`src/rtl/seq_compare.sv`:
```
// seq_compare: multi-cycle chunked magnitude/equality comparator, MS chunk first with early exit
// Ports: clk, reset (sync, active-high); start/mode/inA/inB request inputs;
//        busy (scanning), done (one-cycle result strobe), outC (mode result), outEq (A==B), outLt (A<B)
module seq_compare #(
  parameter int WIDTH = 32,
  parameter int CHUNK = 8
) (
  input  logic             clk,
  input  logic             reset,
  input  logic             start,
  input  logic [2:0]       mode,
  input  logic [WIDTH-1:0] inA,
  input  logic [WIDTH-1:0] inB,
  output logic             busy,
  output logic             done,
  output logic             outC,
  output logic             outEq,
  output logic             outLt
);
  localparam int NCH = WIDTH / CHUNK;
  localparam int IW = NCH > 1 ? $clog2(NCH) : 1;
  localparam logic [IW-1:0] TOP = IW'(NCH - 1);
  localparam logic [CHUNK-1:0] MSB = CHUNK'(1) << (CHUNK - 1);
  typedef enum logic [1:0] {IDLE, COMPARE, DONE} stateT;
  stateT state, nextState;
  logic [WIDTH-1:0] aReg, bReg;
  logic [2:0] modeReg;
  logic [IW-1:0] idx;
  logic [CHUNK-1:0] flip, aChunk, bChunk;
  logic signedMode, chunkEq, chunkLt, finish, accept, resC;
  // Flipping the sign bit of the top chunk turns a two's-complement compare into an unsigned one
  always_comb begin
    signedMode = modeReg == 3'd3 || modeReg == 3'd5;
    flip = (signedMode && idx == TOP) ? MSB : '0;
    aChunk = aReg[idx*CHUNK +: CHUNK] ^ flip;
    bChunk = bReg[idx*CHUNK +: CHUNK] ^ flip;
    chunkEq = aChunk == bChunk;
    chunkLt = aChunk < bChunk;
    finish = state == COMPARE && (!chunkEq || idx == '0);
    accept = start && state != COMPARE;
    resC = modeReg == 3'd0 ? chunkEq :
           modeReg == 3'd1 ? !chunkEq :
           (modeReg == 3'd2 || modeReg == 3'd3) ? chunkLt :
           (modeReg == 3'd4 || modeReg == 3'd5) ? !chunkLt : 1'b0;
    nextState = accept ? COMPARE : finish ? DONE : state == DONE ? IDLE : state;
    busy = state == COMPARE;
    done = state == DONE;
  end
  always_ff @(posedge clk) begin
    if (reset) begin
      state <= IDLE;
      aReg <= '0;
      bReg <= '0;
      modeReg <= '0;
      idx <= '0;
      outC <= 1'b0;
      outEq <= 1'b0;
      outLt <= 1'b0;
    end else begin
      state <= nextState;
      if (accept) begin
        aReg <= inA;
        bReg <= inB;
        modeReg <= mode;
        idx <= TOP;
      end else if (state == COMPARE) begin
        idx <= idx - 1'b1;
      end
      if (finish) begin
        outC <= resC;
        outEq <= chunkEq;
        outLt <= chunkLt;
      end
    end
  end
endmodule

```
`config.mk`:
```
export PLATFORM = asap7
export DESIGN_NAME = seq_compare
export DESIGN_NICKNAME = d
export VERILOG_FILES = /design/src/rtl/seq_compare.sv
export SDC_FILE = /design/constraint.sdc
export NUM_CORES = 1
export LEC_CHECK = 0
export ABC_AREA = 1
export BUFFER_PORTS_ARGS = -buffer_cell BUFx2_ASAP7_75t_R
export CORE_MARGIN = 2
export CORE_UTILIZATION = 50
export CORNER = BC
export CTS_CLUSTER_DIAMETER = 40
export CTS_CLUSTER_SIZE = 10
export DETAILED_ROUTE_END_ITERATION = 10
export PLACE_DENSITY_LB_ADDON = 0.2
export SLEW_MARGIN = 20
export SYNTH_ARGS = -nofsm -noshare
export SYNTH_HDL_FRONTEND = slang
export SYNTH_SLANG_ARGS = --single-unit
```
`constraint.sdc`:
```
# times in ps, capacitances in fF
create_clock -name clk -period 340 [get_ports clk]
set_clock_uncertainty 15 [all_clocks]
set_input_delay 34 -clock clk [delete_from_list [all_inputs] [get_ports clk]]
set_output_delay 34 -clock clk [all_outputs]
set_load 5 [all_outputs]
```
# Word level (Yosys, flattened, before mapping)
# Index checks and enable logic that the tools add are counted.
[classes]
add_sub_neg = 1
magnitude_cmp = 1
eq_ne = 10
shift = 2
n_mux = 10
n_bitwise = 2
n_reduce_logical = 15
[op_table]
columns = ["cell", "n"]
rows = [
  ["variable part select 32 x 6 -> 8 bit", 2],
  ["XOR 8 bit", 2],
  ["== test 8 bit", 1],
  ["less-than comparator 8 bit", 1],
  ["two-way mux 2 bit", 4],
  ["two-way mux 8 bit", 1],
  ["== test 3 x 2 -> 1 bit (second input constant)", 2],
  ["== test 3 bit (second input constant)", 2],
  ["two-way mux 1 bit", 5],
  ["== test 2 bit (second input constant)", 2],
  ["logical OR 1 bit", 4],
  ["nonzero test 2 bit", 2],
  ["== test 3 x 1 -> 1 bit (second input constant)", 1],
  ["logical AND 1 bit", 3],
  ["zero test 3 bit", 1],
  ["nonzero test 3 bit", 1],
  ["== test 2 x 1 -> 1 bit (second input constant)", 1],
  ["zero test 1 bit", 2],
  ["zero test 2 bit", 1],
  ["inequality test 2 x 1 -> 1 bit (second input constant)", 1],
  ["OR reduction 2 bit", 1],
  ["subtractor 2 x 1 -> 2 bit (second input constant)", 1],
]
[word_totals]
register_bits = 74
input_bits = 70
out_inout_bits = 5
wordCells = 50

# Depth between registers and ports, before layout
# Gate-level depths: netlist of the first run.
[logic_depth]
ltp_word = 11
depth_mapped = 16
mapped_depth_nobuf = 15

# Least setup slack after synthesis of the first run
# No wires, ideal clock.
[synth_timing]
kind = "register -> register"
start = "reg idx[1]"
end = "reg state[1]"
setup_time_ps = 15.2
t_arrival_ps = 237.6
required_time_ps = 309.8
setup_slack_ps = 72.2
stages_incl_launch_ff = 13
path_buffers = 2
synth_period_minus_slack_ps = 267.8
cell_sequence = "DFFHQNx1 > BUFx4f > INVx2 > BUFx4f > AO21x1 > OAI21x1 > XNOR2x2 > NAND2x1 > NOR2x2 > NAND2x2 > OAI21x1 > INVx1 > OA211x2"
[synth_via]
elab_chain_len = 9
word_cells_on_any_way = 14
classes_between = "eq/ne (2); shift (2); mux (2); bitwise (2); reduce/logical (6)"
[synth_lines]
columns = ["item", "line_no", "text"]
rows = [
  ["start: declaration", "28", "logic [IW-1:0] idx;"],
  ["start signal: assignment", "67", "idx <= idx - 1'b1;"],
  ["parallel branches: the longest is 6 deep, another holds variable part select 32 x 6 -> 8 bit", "--", ""],
  ["logical OR 1 bit *", "39", "finish = state == COMPARE && (!chunkEq || idx == '0);"],
  ["logical AND 1 bit *", "39", ""],
  ["two-way mux 2 bit or nonzero test 2 bit (tied branches)", "--", ""],
  ["end signal: assignment", "60", "state <= nextState;"],
  ["end: declaration", "25", "stateT state, nextState;"],
]
# Mark *: on every way between the ends.
# A chain may end at the register's enable or synchronous reset.

# Worst setup path in the final report of the first run
[layout_timing]
start = "reg idx[0]"
end = "reg outC"
[layout_via]
elab_chain_len = 10
word_cells_on_any_way = 18
classes_between = "order compare (1); eq/ne (2); shift (2); mux (5); bitwise (2); reduce/logical (6)"
[layout_lines]
columns = ["item", "line_no", "text"]
rows = [
  ["parallel branches: the longest is 10 deep, another holds less-than comparator 8 bit", "--", ""],
  ["end signal: assignment", "70", "outC <= resC;"],
  ["end: declaration", "16", "output logic outC,"],
]
# Parallel ways; which one is timed is not known.

==> flow_summary.json, run 1 <==
{
  "run_status": "finished, final reports clean",
  "syn_avg_cell_area_um2": 0.125,
  "timing.slew.headroom_pct": 52.9,
  "grt_pass1_vias": 4594,
  "grtUsagem4_pct": 2.69,
  "final-instance-count-excl-fill": 770,
  "finish.instance_area_um2": 78.4,
  "maximum_number_of_pins_on_one_net_before_global_route_repair": 73,
  "detailroute.via_count": 4753,
  "grt_util_all_layers_pct": 6.86,
  "cts_tree": "built",
  "synthDominantCellAreaShare_pct": 35.2,
  "cts_htree_levels": 3,
  "p_int_mw": 0.661,
  "timing.max_cap.violations": 0,
  "synth_area_leaders": "DFFHQNx1_ASAP7_75t_R, NAND2x1_ASAP7_75t_R, OA211x2_ASAP7_75t_R, OA21x2_ASAP7_75t_R, NOR2x1_ASAP7_75t_R",
  "overflow": 0,
  "sequentialPowerShare_pct": 39.6,
  "power_per_cell_area_mw_per_mm2": 12600,
  "worst-r2r-cell-count": 15,
  "detail_route.wl_per_cell_um": 1.67,
  "yosysSeqAreaShare_pct": 35.2,
  "sort_of_element_at_the_end_of_the_critical_path": "register",
  "syn_nets": 561,
  "io-pin-count": 75,
  "clk_path_buf_depth": 2,
  "power.static_leakage_nw": 47.3,
  "detailedRoute.firstIterationViolations": 81,
  "initial_core_util_pct": 51.5,
  "core_area_um2": 119,
  "rows": 40,
  "clkSinkCount": 74,
  "worst_slew_pin_slew_ps": 151,
  "sw_frac_of_total_pct": 33.1,
  "vdd_drop_max_v": 0.00846,
  "final_min_period_over_clock_period_pct": 92.1,
  "maxSlewViolCount": 0,
  "antenna_violating_nets_post_route": 0,
  "finalWeightedCongestion": 0.526,
  "global_route.peak_usage_layer": "M2",
  "timing.final.setup_violations": 0,
  "cp_common_cell": "NAND2x1_ASAP7_75t_R",
  "drt_wl_total_um": 1290,
  "p_total_mw": 0.988,
  "synth.cell_area_um2": 61.3,
  "cp.required_ps": 368,
  "flow.area_growth_from_synthesis_pct": 27.9,
  "fin_setup_tns_ps": 0,
  "grt.m2_usage_pct": 14.2,
  "synth.ff_latch_count": 74,
  "critical_path_cell_count": 15,
  "die_w_um": 15.1,
  "worst_skew_pair.late_latency_ps": 48,
  "netlist-cell-type-count": 26,
  "cp_slowest_stage_delay_ps": 69,
  "antenna_cells_inserted": 0,
  "dr.pass1.iters": 2,
  "pwr-share-comb_pct": 34.0,
  "worstHoldPathType": "in2reg",
  "post_drt_via_cell_ratio": 6.17,
  "cell_family_contributing_the_most_delay_on_the_critical_path": "simple AND/OR/NAND/NOR gates",
  "synth_cells": 491,
  "fin_hold_ws_ps": 2.38,
  "yosysWarningCount": 1,
  "cts_buffers": 9,
  "cp.buffers_inverters": 3,
  "route.detailed.drc": 0,
  "clock_network_fraction_of_design_power_pct": 26.4,
  "hpwlAfterDp_um": 889,
  "number_of_inserted_filler_cells_in_the_final_layout": 638,
  "cp-start-kind": "register",
  "dpl_cell_area_um2": 66.6,
  "place.detailed.instances": 620,
  "layout.nets": 755,
  "unrepaired_setup_endpoints_after_global_routing": "no",
  "fmaxAchievable_mhz": 3190,
  "hold_viol_final": 0,
  "cts.clk_slew.worst_paths_ps": 19,
  "portBuffers": 74,
  "netSwitchingPower_mw": 0.327,
  "cts_root_buf": "BUFx4_ASAP7_75t_R",
  "synth_largest_area_cell": "DFFHQNx1_ASAP7_75t_R",
  "timing.setup.critical_path_class": "reg2reg",
  "global_route.usage.m3_pct": 13.7,
  "min_delay_path_depth": 3,
  "timing.critical_path.arrival_ps": 341,
  "fin_crit_ps": 313,
  "die_ht_um": 15.1,
  "global_route_wire_length_before_repair_um": 2090,
  "postCtsResizedCells": 0,
  "critical_path_cell_by_cell": "BUFx6f > AOI21x1 > NAND2x1 > INVx1 > NOR2x1 > NAND2x1 > NAND2x1 > NAND2x1 > NOR2x2 > NAND2x2 > OAI21x1 > AOI21x1 > NAND2x1 > AOI21x1 > BUFx2",
  "die-area_um2": 227,
  "critical_path.max_fanout": 26,
  "drive_gt1_share_pct": 51.4,
  "timing.critical_path.slowest_stage_cell": "DFFHQNx2_ASAP7_75t_R"
}
[metrics by stage]
stage	util, %	setup WS, ps
after floorplan	-	72.2
after global placement	56.0	34.8
after detailed placement	56.0	30.7
after CTS	64.8	28.1
after global routing	65.9	12.9
final	65.9	26.8
[tightest hold or removal path, stage by stage]
cell	delay, ps
BUFx2_ASAP7_75t_R	10
BUFx2_ASAP7_75t_R	12
OA211x2_ASAP7_75t_R	21
[power groups by stage]
stage	combinational (mW)	sequential [mW]	clock, mW
after floorplan	0.278	0.397	0
after global placement	0.299	0.403	0
after detailed placement	0.301	0.403	0
after CTS	0.331	0.392	0.262
after global routing	0.352	0.393	0.272
final	0.336	0.392	0.261
[logic make-up (layout without fill, tap and decap cells)]
kind of cell | after synthesis | after routing | synth area share (%)
buffers and inverters | 82 | 281 | 9.16
xor gates and xnor gates | 8 | 8 | 2.12
AOI/OAI and AO/OA | 164 | 164 | 29.7
and+or+nand+nor | 163 | 163 | 23.8
DFF | 74 | 74 | 35.2
[final cells by class]
cell class                 instances  area, µm²  area share (%)
timing repair buffer             217       16.1            20.6
tap                               80       2.33            2.98
clock inverter                     4      0.365           0.465
multi-input combinational        335       34.1            43.5
sequential                        74       21.6            27.5
clock buffer                      12       1.66            2.12
inverter                          48       2.23            2.85
[cell usage in the layout, fill, tap and decap left out]
| cell | n |
|---|---|
| BUFx12_ASAP7_75t_R | 1 |
| OAI21x1_ASAP7_75t_R | 26 |
| AO21x1_ASAP7_75t_R | 9 |
| INVx3_ASAP7_75t_R | 2 |
| BUFx6f_ASAP7_75t_R | 3 |
| XNOR2x2_ASAP7_75t_R | 2 |
| DFFHQNx2_ASAP7_75t_R | 1 |
| BUFx4_ASAP7_75t_R | 9 |
| NOR2x2_ASAP7_75t_R | 2 |
| XNOR2x1_ASAP7_75t_R | 1 |
| INVx5_ASAP7_75t_R | 1 |
| BUFx3_ASAP7_75t_R | 6 |
| INVx1_ASAP7_75t_R | 45 |
| INVx2_ASAP7_75t_R | 2 |
| BUFx24_ASAP7_75t_R | 1 |
| XOR2x2_ASAP7_75t_R | 5 |
| AND3x1_ASAP7_75t_R | 1 |
| NOR3x1_ASAP7_75t_R | 1 |
| NAND2x1_ASAP7_75t_R | 102 |
| AOI22x1_ASAP7_75t_R | 1 |
| BUFx2_ASAP7_75t_R | 209 |
| INVx6_ASAP7_75t_R | 1 |
| INVx8_ASAP7_75t_R | 1 |
| AOI211x1_ASAP7_75t_R | 1 |
| OA211x2_ASAP7_75t_R | 46 |
| NOR2x1_ASAP7_75t_R | 45 |
| AOI21x1_ASAP7_75t_R | 30 |
| AND2x2_ASAP7_75t_R | 10 |
| DFFHQNx1_ASAP7_75t_R | 73 |
| OA21x2_ASAP7_75t_R | 51 |
| NAND2x2_ASAP7_75t_R | 2 |
[cells in the mapped netlist]
master and n:
NAND2x1_ASAP7_75t_R 102, DFFHQNx1_ASAP7_75t_R 74, OA21x2_ASAP7_75t_R 51, INVx1_ASAP7_75t_R 46, OA211x2_ASAP7_75t_R 46, NOR2x1_ASAP7_75t_R 45, AOI21x1_ASAP7_75t_R 30, OAI21x1_ASAP7_75t_R 26
BUFx2_ASAP7_75t_R 21, AND2x2_ASAP7_75t_R 10, AO21x1_ASAP7_75t_R 9, BUFx6f_ASAP7_75t_R 5, XOR2x2_ASAP7_75t_R 5, BUFx3_ASAP7_75t_R 3, BUFx4f_ASAP7_75t_R 3, BUFx12f_ASAP7_75t_R 2
NAND2x2_ASAP7_75t_R 2, NOR2x2_ASAP7_75t_R 2, XNOR2x2_ASAP7_75t_R 2, AND3x1_ASAP7_75t_R 1, AOI211x1_ASAP7_75t_R 1, AOI22x1_ASAP7_75t_R 1, INVx2_ASAP7_75t_R 1, INVx8_ASAP7_75t_R 1
NOR3x1_ASAP7_75t_R 1, XNOR2x1_ASAP7_75t_R 1
[routing by layer]
metal | wire length [µm] | part of all wire, %
M6 | 0 | 0
M5 | 65 | 5.0
M7 | 0 | 0
M4 | 85 | 6.6
M3 | 637 | 49
M2 | 500 | 39
[registers in the layout, indices dropped and copies added (netlist names)]
name / cells
modeReg: 3
idx: 2
outC: 1
outEq: 1
outLt: 1
aReg: 32
bReg: 32
state: 2
[timing repair]
item | in CTS | in global routing
setup buffers | 0 | 0
endpoints found under the setup margin | 0 | 0
hold buffers | 116 | 18
hold endpoints to repair | 70 | 18
[path summary, 6_finish.rpt]
kind	to	slack (ps)	start
worst min register to register	outLt$_SDFFE_PP0P_	32	outLt$_SDFFE_PP0P_
worst max-delay path	outC$_SDFFE_PP0P_	27	idx[0]$_SDFFE_PP0P_
worst min-delay path	aReg[14]$_SDFFE_PP0P_	2	inA[14]
worst max register to register	outC$_SDFFE_PP0P_	27	idx[0]$_SDFFE_PP0P_
Note: power is estimated with default switching activity, not from simulation.
==> run 2: changes to the inputs <==
--- a/config.mk
+++ b/config.mk
@@ -8,7 +8,7 @@
 export ABC_AREA = 1
 export BUFFER_PORTS_ARGS = -buffer_cell BUFx2_ASAP7_75t_R
 export CORE_MARGIN = 2
-export CORE_UTILIZATION = 50
+export CORE_UTILIZATION = 55
 export CORNER = BC
 export CTS_CLUSTER_DIAMETER = 40
 export CTS_CLUSTER_SIZE = 10
==> flow_summary.json, run 2 (synthesized netlist as in run 1, its figures left out) <==
{
  "unrepaired_setup_endpoints_after_global_routing": "no",
  "timing.critical_path.arrival_ps": 345,
  "grt_util_all_layers_pct": 7.33,
  "critical_path_cell_by_cell": "BUFx6f > AOI21x1 > NAND2x1 > INVx1 > NOR2x1 > NAND2x1 > NAND2x1 > NAND2x1 > NOR2x2 > NAND2x2 > OAI21x1 > AOI21x1 > NAND2x1 > AOI21x1 > BUFx2",
  "detailroute.via_count": 4805,
  "sort_of_element_at_the_end_of_the_critical_path": "register",
  "layout.nets": 756,
  "vdd_drop_max_v": 0.00456,
  "dr.pass1.iters": 4,
  "min_delay_path_depth": 3,
  "timing.final.setup_violations": 0,
  "reg2reg_to": "outC$_SDFFE_PP0P_",
  "route.m3.wl_um": 680,
  "postCtsResizedCells": 0,
  "die_ht_um": 14.6,
  "hpwlAfterDp_um": 886,
  "worst-r2r-cell-count": 15,
  "finalWeightedCongestion": 0.556,
  "rows": 38,
  "power.static_leakage_nw": 46.8,
  "worst_skew_pair.late_latency_ps": 47,
  "commonest_cells_after_routing_fill_and_taps_aside": "BUFx2_ASAP7_75t_R, NAND2x1_ASAP7_75t_R, DFFHQNx1_ASAP7_75t_R",
  "cp-start-kind": "register",
  "route.detailed.drc": 0,
  "m4RoutedLength_um": 97,
  "initial_core_util_pct": 57.0,
  "final_core_util_pct": 72.4,
  "number_of_inserted_filler_cells_in_the_final_layout": 544,
  "dpl_cell_area_um2": 66.6,
  "clk_path_buf_depth": 2,
  "final_min_period_over_clock_period_pct": 94.1,
  "cp_common_cell": "NAND2x1_ASAP7_75t_R",
  "run_status": "finished, final reports clean",
  "worst_slew_pin_slew_ps": 103,
  "cts_htree_levels": 3,
  "timing.rr.start": "idx[0]$_SDFFE_PP0P_",
  "p_total_mw": 0.926,
  "clock_network_fraction_of_design_power_pct": 21.2,
  "netSwitchingPower_mw": 0.316,
  "cts_buffers": 9,
  "post_drt_via_cell_ratio": 6.26,
  "ff2ff_setup_slack_ps": 20,
  "place.detailed.instances": 616,
  "cp.buffers_inverters": 3,
  "fin_hold_ws_ps": 3.06,
  "cp_slowest_stage_delay_ps": 74,
  "io-pin-count": 75,
  "timing.max_cap.violations": 0,
  "die_w_um": 14.6,
  "p_int_mw": 0.609,
  "power_per_cell_area_mw_per_mm2": 11900,
  "overflow": 0,
  "portBuffers": 74,
  "die-area_um2": 212,
  "drt_wl_total_um": 1330,
  "cts.clk_slew.worst_paths_ps": 26,
  "finish.instance_area_um2": 77.8,
  "cts_tree": "built",
  "flow.area_growth_from_synthesis_pct": 27.1,
  "fin_setup_tns_ps": 0,
  "worstHoldPathType": "in2reg",
  "detail_route.wl_per_cell_um": 1.74,
  "detailedRoute.firstIterationViolations": 117,
  "cp.required_ps": 365,
  "fmaxAchievable_mhz": 3120,
  "critical_path.max_fanout": 14,
  "routedLengthm2_um": 478,
  "timing.critical_path.slowest_stage_cell": "DFFHQNx2_ASAP7_75t_R",
  "fin_crit_ps": 320,
  "timing.setup.critical_path_class": "reg2reg",
  "core_area_um2": 107,
  "top_regs": "aReg: 32 flops, bReg: 32 flops, modeReg: 3 flops",
  "cts_root_buf": "BUFx2_ASAP7_75t_R",
  "sw_frac_of_total_pct": 34.2,
  "hold_start": "inA[14]",
  "antenna_cells_inserted": 0,
  "hold_end": "aReg[14]$_SDFFE_PP0P_",
  "hold_viol_final": 0,
  "dp_worst_setup_slack_ps": 32.4,
  "drive_gt1_share_pct": 51.5,
  "timing.slew.headroom_pct": 67.9,
  "sequentialPowerShare_pct": 42.3,
  "global_route_wire_length_before_repair_um": 2070,
  "final-instance-count-excl-fill": 767,
  "maximum_number_of_pins_on_one_net_before_global_route_repair": 50,
  "grt_pass1_vias": 4531,
  "layout_commonest_cell": "BUFx2_ASAP7_75t_R",
  "pwr-share-comb_pct": 36.5,
  "cell_family_contributing_the_most_delay_on_the_critical_path": "simple AND/OR/NAND/NOR gates",
  "antenna_violating_nets_post_route": 0,
  "setup_slack_ps": 20.0,
  "maxSlewViolCount": 0,
  "clkSinkCount": 74
}
run 2: power by group through the flow:
| stage | clock network, mW | registers (mW) | logic (mW) |
|---|---|---|---|
| final | 0.196 | 0.392 | 0.338 |
| after global routing | 0.208 | 0.394 | 0.353 |
| after CTS | 0.198 | 0.392 | 0.326 |
| after detailed placement | 0 | 0.404 | 0.301 |
| after global placement | 0 | 0.404 | 0.298 |
| after floorplan | 0 | 0.397 | 0.278 |
run 2: per-layer routing:
layer  global-route usage, %  part of all wire (%)  vias up
M7                         0                     0        -
M1                         -                     -     1997
M5                      2.70                   5.6        0
M4                      2.57                   7.3       55
M6                         0                     0        0
M2                      15.2                    36     2536
M3                      15.1                    51      217
run 2: how the worst max path moves through the flow:
stage / end / cells after the start / startpoint
floorplan: state[1]$_SDFFE_PP0P_ / 12 / idx[1]$_SDFFE_PP0P_
global placement: state[1]$_SDFFE_PP0P_ / 13 / idx[0]$_SDFFE_PP0P_
detailed placement: state[1]$_SDFFE_PP0P_ / 13 / idx[0]$_SDFFE_PP0P_
CTS: outC$_SDFFE_PP0P_ / 15 / idx[0]$_SDFFE_PP0P_
global route: outC$_SDFFE_PP0P_ / 15 / idx[0]$_SDFFE_PP0P_
finish: outC$_SDFFE_PP0P_ / 15 / idx[0]$_SDFFE_PP0P_
run 2: final cells by class:
type	count	area, µm²	share of cell area, %
clock buffers	15	1.34	1.72
clock inverters	1	0.0729	0.0937
inverters	48	2.23	2.87
multi-input cells	335	34.1	43.8
flip-flops and latches	74	21.6	27.7
well taps	76	2.22	2.85
repair buffers	218	16.3	21.0
run 2: worst register-to-register path: stages (launching register included):
cell,delay [ps]
DFFHQNx2_ASAP7_75t_R,74
BUFx6f_ASAP7_75t_R,33
AOI21x1_ASAP7_75t_R,13
NAND2x1_ASAP7_75t_R,13
INVx1_ASAP7_75t_R,13
NOR2x1_ASAP7_75t_R,11
NAND2x1_ASAP7_75t_R,17
NAND2x1_ASAP7_75t_R,10
NAND2x1_ASAP7_75t_R,13
NOR2x2_ASAP7_75t_R,15
NAND2x2_ASAP7_75t_R,17
OAI21x1_ASAP7_75t_R,21
AOI21x1_ASAP7_75t_R,17
NAND2x1_ASAP7_75t_R,9
AOI21x1_ASAP7_75t_R,9
BUFx2_ASAP7_75t_R,13
run 2: what timing repair did:
item                                    4_1_cts  5_1_grt
endpoints found under the setup margin        0        0
setup buffers                                 0        0
hold buffers                                 96       39
endpoints found under the hold margin        70       39
==> run 3: changes to the inputs <==
--- a/config.mk
+++ b/config.mk
@@ -14,6 +14,7 @@
 export CTS_CLUSTER_SIZE = 10
 export DETAILED_ROUTE_END_ITERATION = 10
 export PLACE_DENSITY_LB_ADDON = 0.2
+export SETUP_SLACK_MARGIN = 10.0
 export SLEW_MARGIN = 20
 export SYNTH_ARGS = -nofsm -noshare
 export SYNTH_HDL_FRONTEND = slang
==> constraint.sdc (replaced) <==
# times in ps, capacitances in fF
create_clock -name clk -period 370 [get_ports clk]
set_clock_uncertainty 15 [all_clocks]
set_input_delay 37 -clock clk [delete_from_list [all_inputs] [get_ports clk]]
set_output_delay 37 -clock clk [all_outputs]
set_load 5 [all_outputs]
==> flow_summary.json, run 3 (synthesized netlist as in run 1, its figures left out) <==
{
  "sequentialPowerShare_pct": 42.4,
  "cp_common_cell": "NAND2x1_ASAP7_75t_R",
  "timing.slew.headroom_pct": 57.7,
  "drive_gt1_share_pct": 51.5,
  "finalWeightedCongestion": 0.593,
  "sort_of_element_at_the_end_of_the_critical_path": "register",
  "timing.critical_path.arrival_ps": 353,
  "cp.required_ps": 399,
  "vdd_drop_max_v": 0.00508,
  "cts.clk_slew.worst_paths_ps": 29,
  "worst_skew_pair.late_latency_ps": 49,
  "dr.pass1.iters": 4,
  "hold_start": "mode[2]",
  "post_drt_via_cell_ratio": 6.14,
  "maximum_number_of_pins_on_one_net_before_global_route_repair": 40,
  "sw_frac_of_total_pct": 34.6,
  "detailedRoute.firstIterationViolations": 100,
  "power.static_leakage_nw": 46.8,
  "overflow": 0,
  "rows": 38,
  "global_route_wire_length_before_repair_um": 2050,
  "final_min_period_over_clock_period_pct": 87.3,
  "fin_hold_ws_ps": 4.47,
  "die_ht_um": 14.6,
  "number_of_inserted_filler_cells_in_the_final_layout": 515,
  "worst_slew_pin_slew_ps": 135,
  "fin_setup_tns_ps": 0,
  "maxSlewViolCount": 0,
  "cts_root_buf": "BUFx2_ASAP7_75t_R",
  "worst-r2r-cell-count": 15,
  "cp_slowest_stage_delay_ps": 79,
  "grt_pass1_vias": 4511,
  "fin_crit_ps": 323,
  "worstHoldPathType": "in2reg",
  "timing.final.setup_violations": 0,
  "detailroute.via_count": 4707,
  "global_route.usage.m3_pct": 14.7,
  "reg2reg_to": "outC$_SDFFE_PP0P_",
  "timing.critical_path.slowest_stage_cell": "DFFHQNx2_ASAP7_75t_R",
  "top_regs": "aReg: 32 flops, bReg: 32 flops, modeReg: 3 flops",
  "sequential_cell_area_um2": 21.6,
  "io-pin-count": 75,
  "power_per_cell_area_mw_per_mm2": 10900,
  "grtUsagem4_pct": 2.70,
  "timing.setup.critical_path_class": "reg2reg",
  "flow.area_growth_from_synthesis_pct": 27.0,
  "run_status": "finished, final reports clean",
  "p_int_mw": 0.557,
  "fmaxAchievable_mhz": 3090,
  "clkSinkCount": 74,
  "grt_util_all_layers_pct": 7.34,
  "core_area_um2": 107,
  "pwr-share-comb_pct": 36.2,
  "cell_family_contributing_the_most_delay_on_the_critical_path": "simple AND/OR/NAND/NOR gates",
  "cts_htree_levels": 3,
  "ff2ff_setup_slack_ps": 47,
  "hpwlAfterDp_um": 907,
  "hold_viol_final": 0,
  "drt_wl_total_um": 1290,
  "cp.buffers_inverters": 3,
  "hold_end": "modeReg[2]$_SDFFE_PP0P_",
  "commonest_cells_after_routing_fill_and_taps_aside": "BUFx2_ASAP7_75t_R, NAND2x1_ASAP7_75t_R, DFFHQNx1_ASAP7_75t_R",
  "clk_path_buf_depth": 2,
  "multi_input_area_um2": 34.1,
  "timing.rr.start": "idx[0]$_SDFFE_PP0P_",
  "cts_tree": "built",
  "route.detailed.drc": 0,
  "antenna_violating_nets_post_route": 0,
  "detail_route.wl_per_cell_um": 1.68,
  "critical_path_cell_by_cell": "BUFx6f > AOI21x1 > NAND2x1 > INVx1 > NOR2x1 > NAND2x1 > NAND2x1 > NAND2x1 > NOR2x2 > NAND2x2 > OAI21x1 > AOI21x1 > NAND2x1 > AOI21x1 > BUFx2",
  "netSwitchingPower_mw": 0.294,
  "clock_network_fraction_of_design_power_pct": 21.4,
  "initial_core_util_pct": 57.0,
  "antenna_cells_inserted": 0,
  "timing.max_cap.violations": 0,
  "die_w_um": 14.6,
  "unrepaired_setup_endpoints_after_global_routing": "no",
  "grt.m2_usage_pct": 14.9,
  "die-area_um2": 212,
  "critical_path_cell_count": 15,
  "min_delay_path_depth": 3,
  "layout.nets": 756,
  "cp-start-kind": "register",
  "portBuffers": 74,
  "global_route.peak_usage_layer": "M2",
  "cts_buffers": 9,
  "layout_commonest_cell": "BUFx2_ASAP7_75t_R",
  "critical_path.max_fanout": 21
}
run 3: metal layers:
metal	wire, µm	vias to the layer above
M7	0	-
M4	84	58
M6	0	0
M3	643	169
M5	82	0
M1	-	1997
M2	479	2483
run 3: what timing repair did:
action                    in CTS  in global routing
gates resized for setup        0                  0
hold buffers                  93                 39
setup buffers                  0                  0
hold endpoints to repair      70                 39
run 3: worst max-delay path by stage:
| stage | from | to | slack [ps] |
|---|---|---|---|
| 4_1_cts | idx[0]$_SDFFE_PP0P_ | outC$_SDFFE_PP0P_ | 49 |
| 5_1_grt | idx[0]$_SDFFE_PP0P_ | outC$_SDFFE_PP0P_ | 34 |
| 2_1_floorplan | idx[1]$_SDFFE_PP0P_ | state[1]$_SDFFE_PP0P_ | 102 |
| 6_report | idx[0]$_SDFFE_PP0P_ | outC$_SDFFE_PP0P_ | 47 |
| 3_5_place_dp | idx[0]$_SDFFE_PP0P_ | state[1]$_SDFFE_PP0P_ | 54 |
| 3_3_place_gp | idx[0]$_SDFFE_PP0P_ | state[1]$_SDFFE_PP0P_ | 59 |
run 3: power by group through the flow:
| stage | clock network [mW] | logic (mW) | registers (mW) |
|---|---|---|---|
| global placement | 0 | 0.274 | 0.372 |
| floorplan | 0 | 0.255 | 0.365 |
| CTS | 0.184 | 0.299 | 0.361 |
| detailed placement | 0 | 0.277 | 0.372 |
| finish | 0.182 | 0.309 | 0.361 |
| global route | 0.193 | 0.323 | 0.363 |
run 3: stage by stage:
stage	setup slack, ps	util [%]	total power [mW]	std cells	area (µm²)
floorplan	102	-	0.620	491	61.3
global placement	58.9	62.1	0.646	619	66.7
detailed placement	54.4	62.1	0.649	619	66.7
CTS	48.5	69.7	0.844	728	75.0
global route	33.9	72.4	0.879	767	77.8
finish	46.8	72.4	0.851	767	77.8
run 3: worst reg2reg max path: stages, from the launching register on:
cell	delay, ps
DFFHQNx2_ASAP7_75t_R	79
BUFx6f_ASAP7_75t_R	36
AOI21x1_ASAP7_75t_R	15
NAND2x1_ASAP7_75t_R	11
INVx1_ASAP7_75t_R	13
NOR2x1_ASAP7_75t_R	10
NAND2x1_ASAP7_75t_R	17
NAND2x1_ASAP7_75t_R	10
NAND2x1_ASAP7_75t_R	13
NOR2x2_ASAP7_75t_R	15
NAND2x2_ASAP7_75t_R	17
OAI21x1_ASAP7_75t_R	22
AOI21x1_ASAP7_75t_R	17
NAND2x1_ASAP7_75t_R	9
AOI21x1_ASAP7_75t_R	9
BUFx2_ASAP7_75t_R	13
run 3: area by class of cell:
class | count | share of cell area [%]
Clock buffer | 13 | 1.54
Multi-Input combinational cell | 335 | 43.8
Timing Repair Buffer | 218 | 20.9
Inverter | 48 | 2.87
Sequential cell | 74 | 27.8
Tap cell | 76 | 2.85
Clock inverter | 3 | 0.319
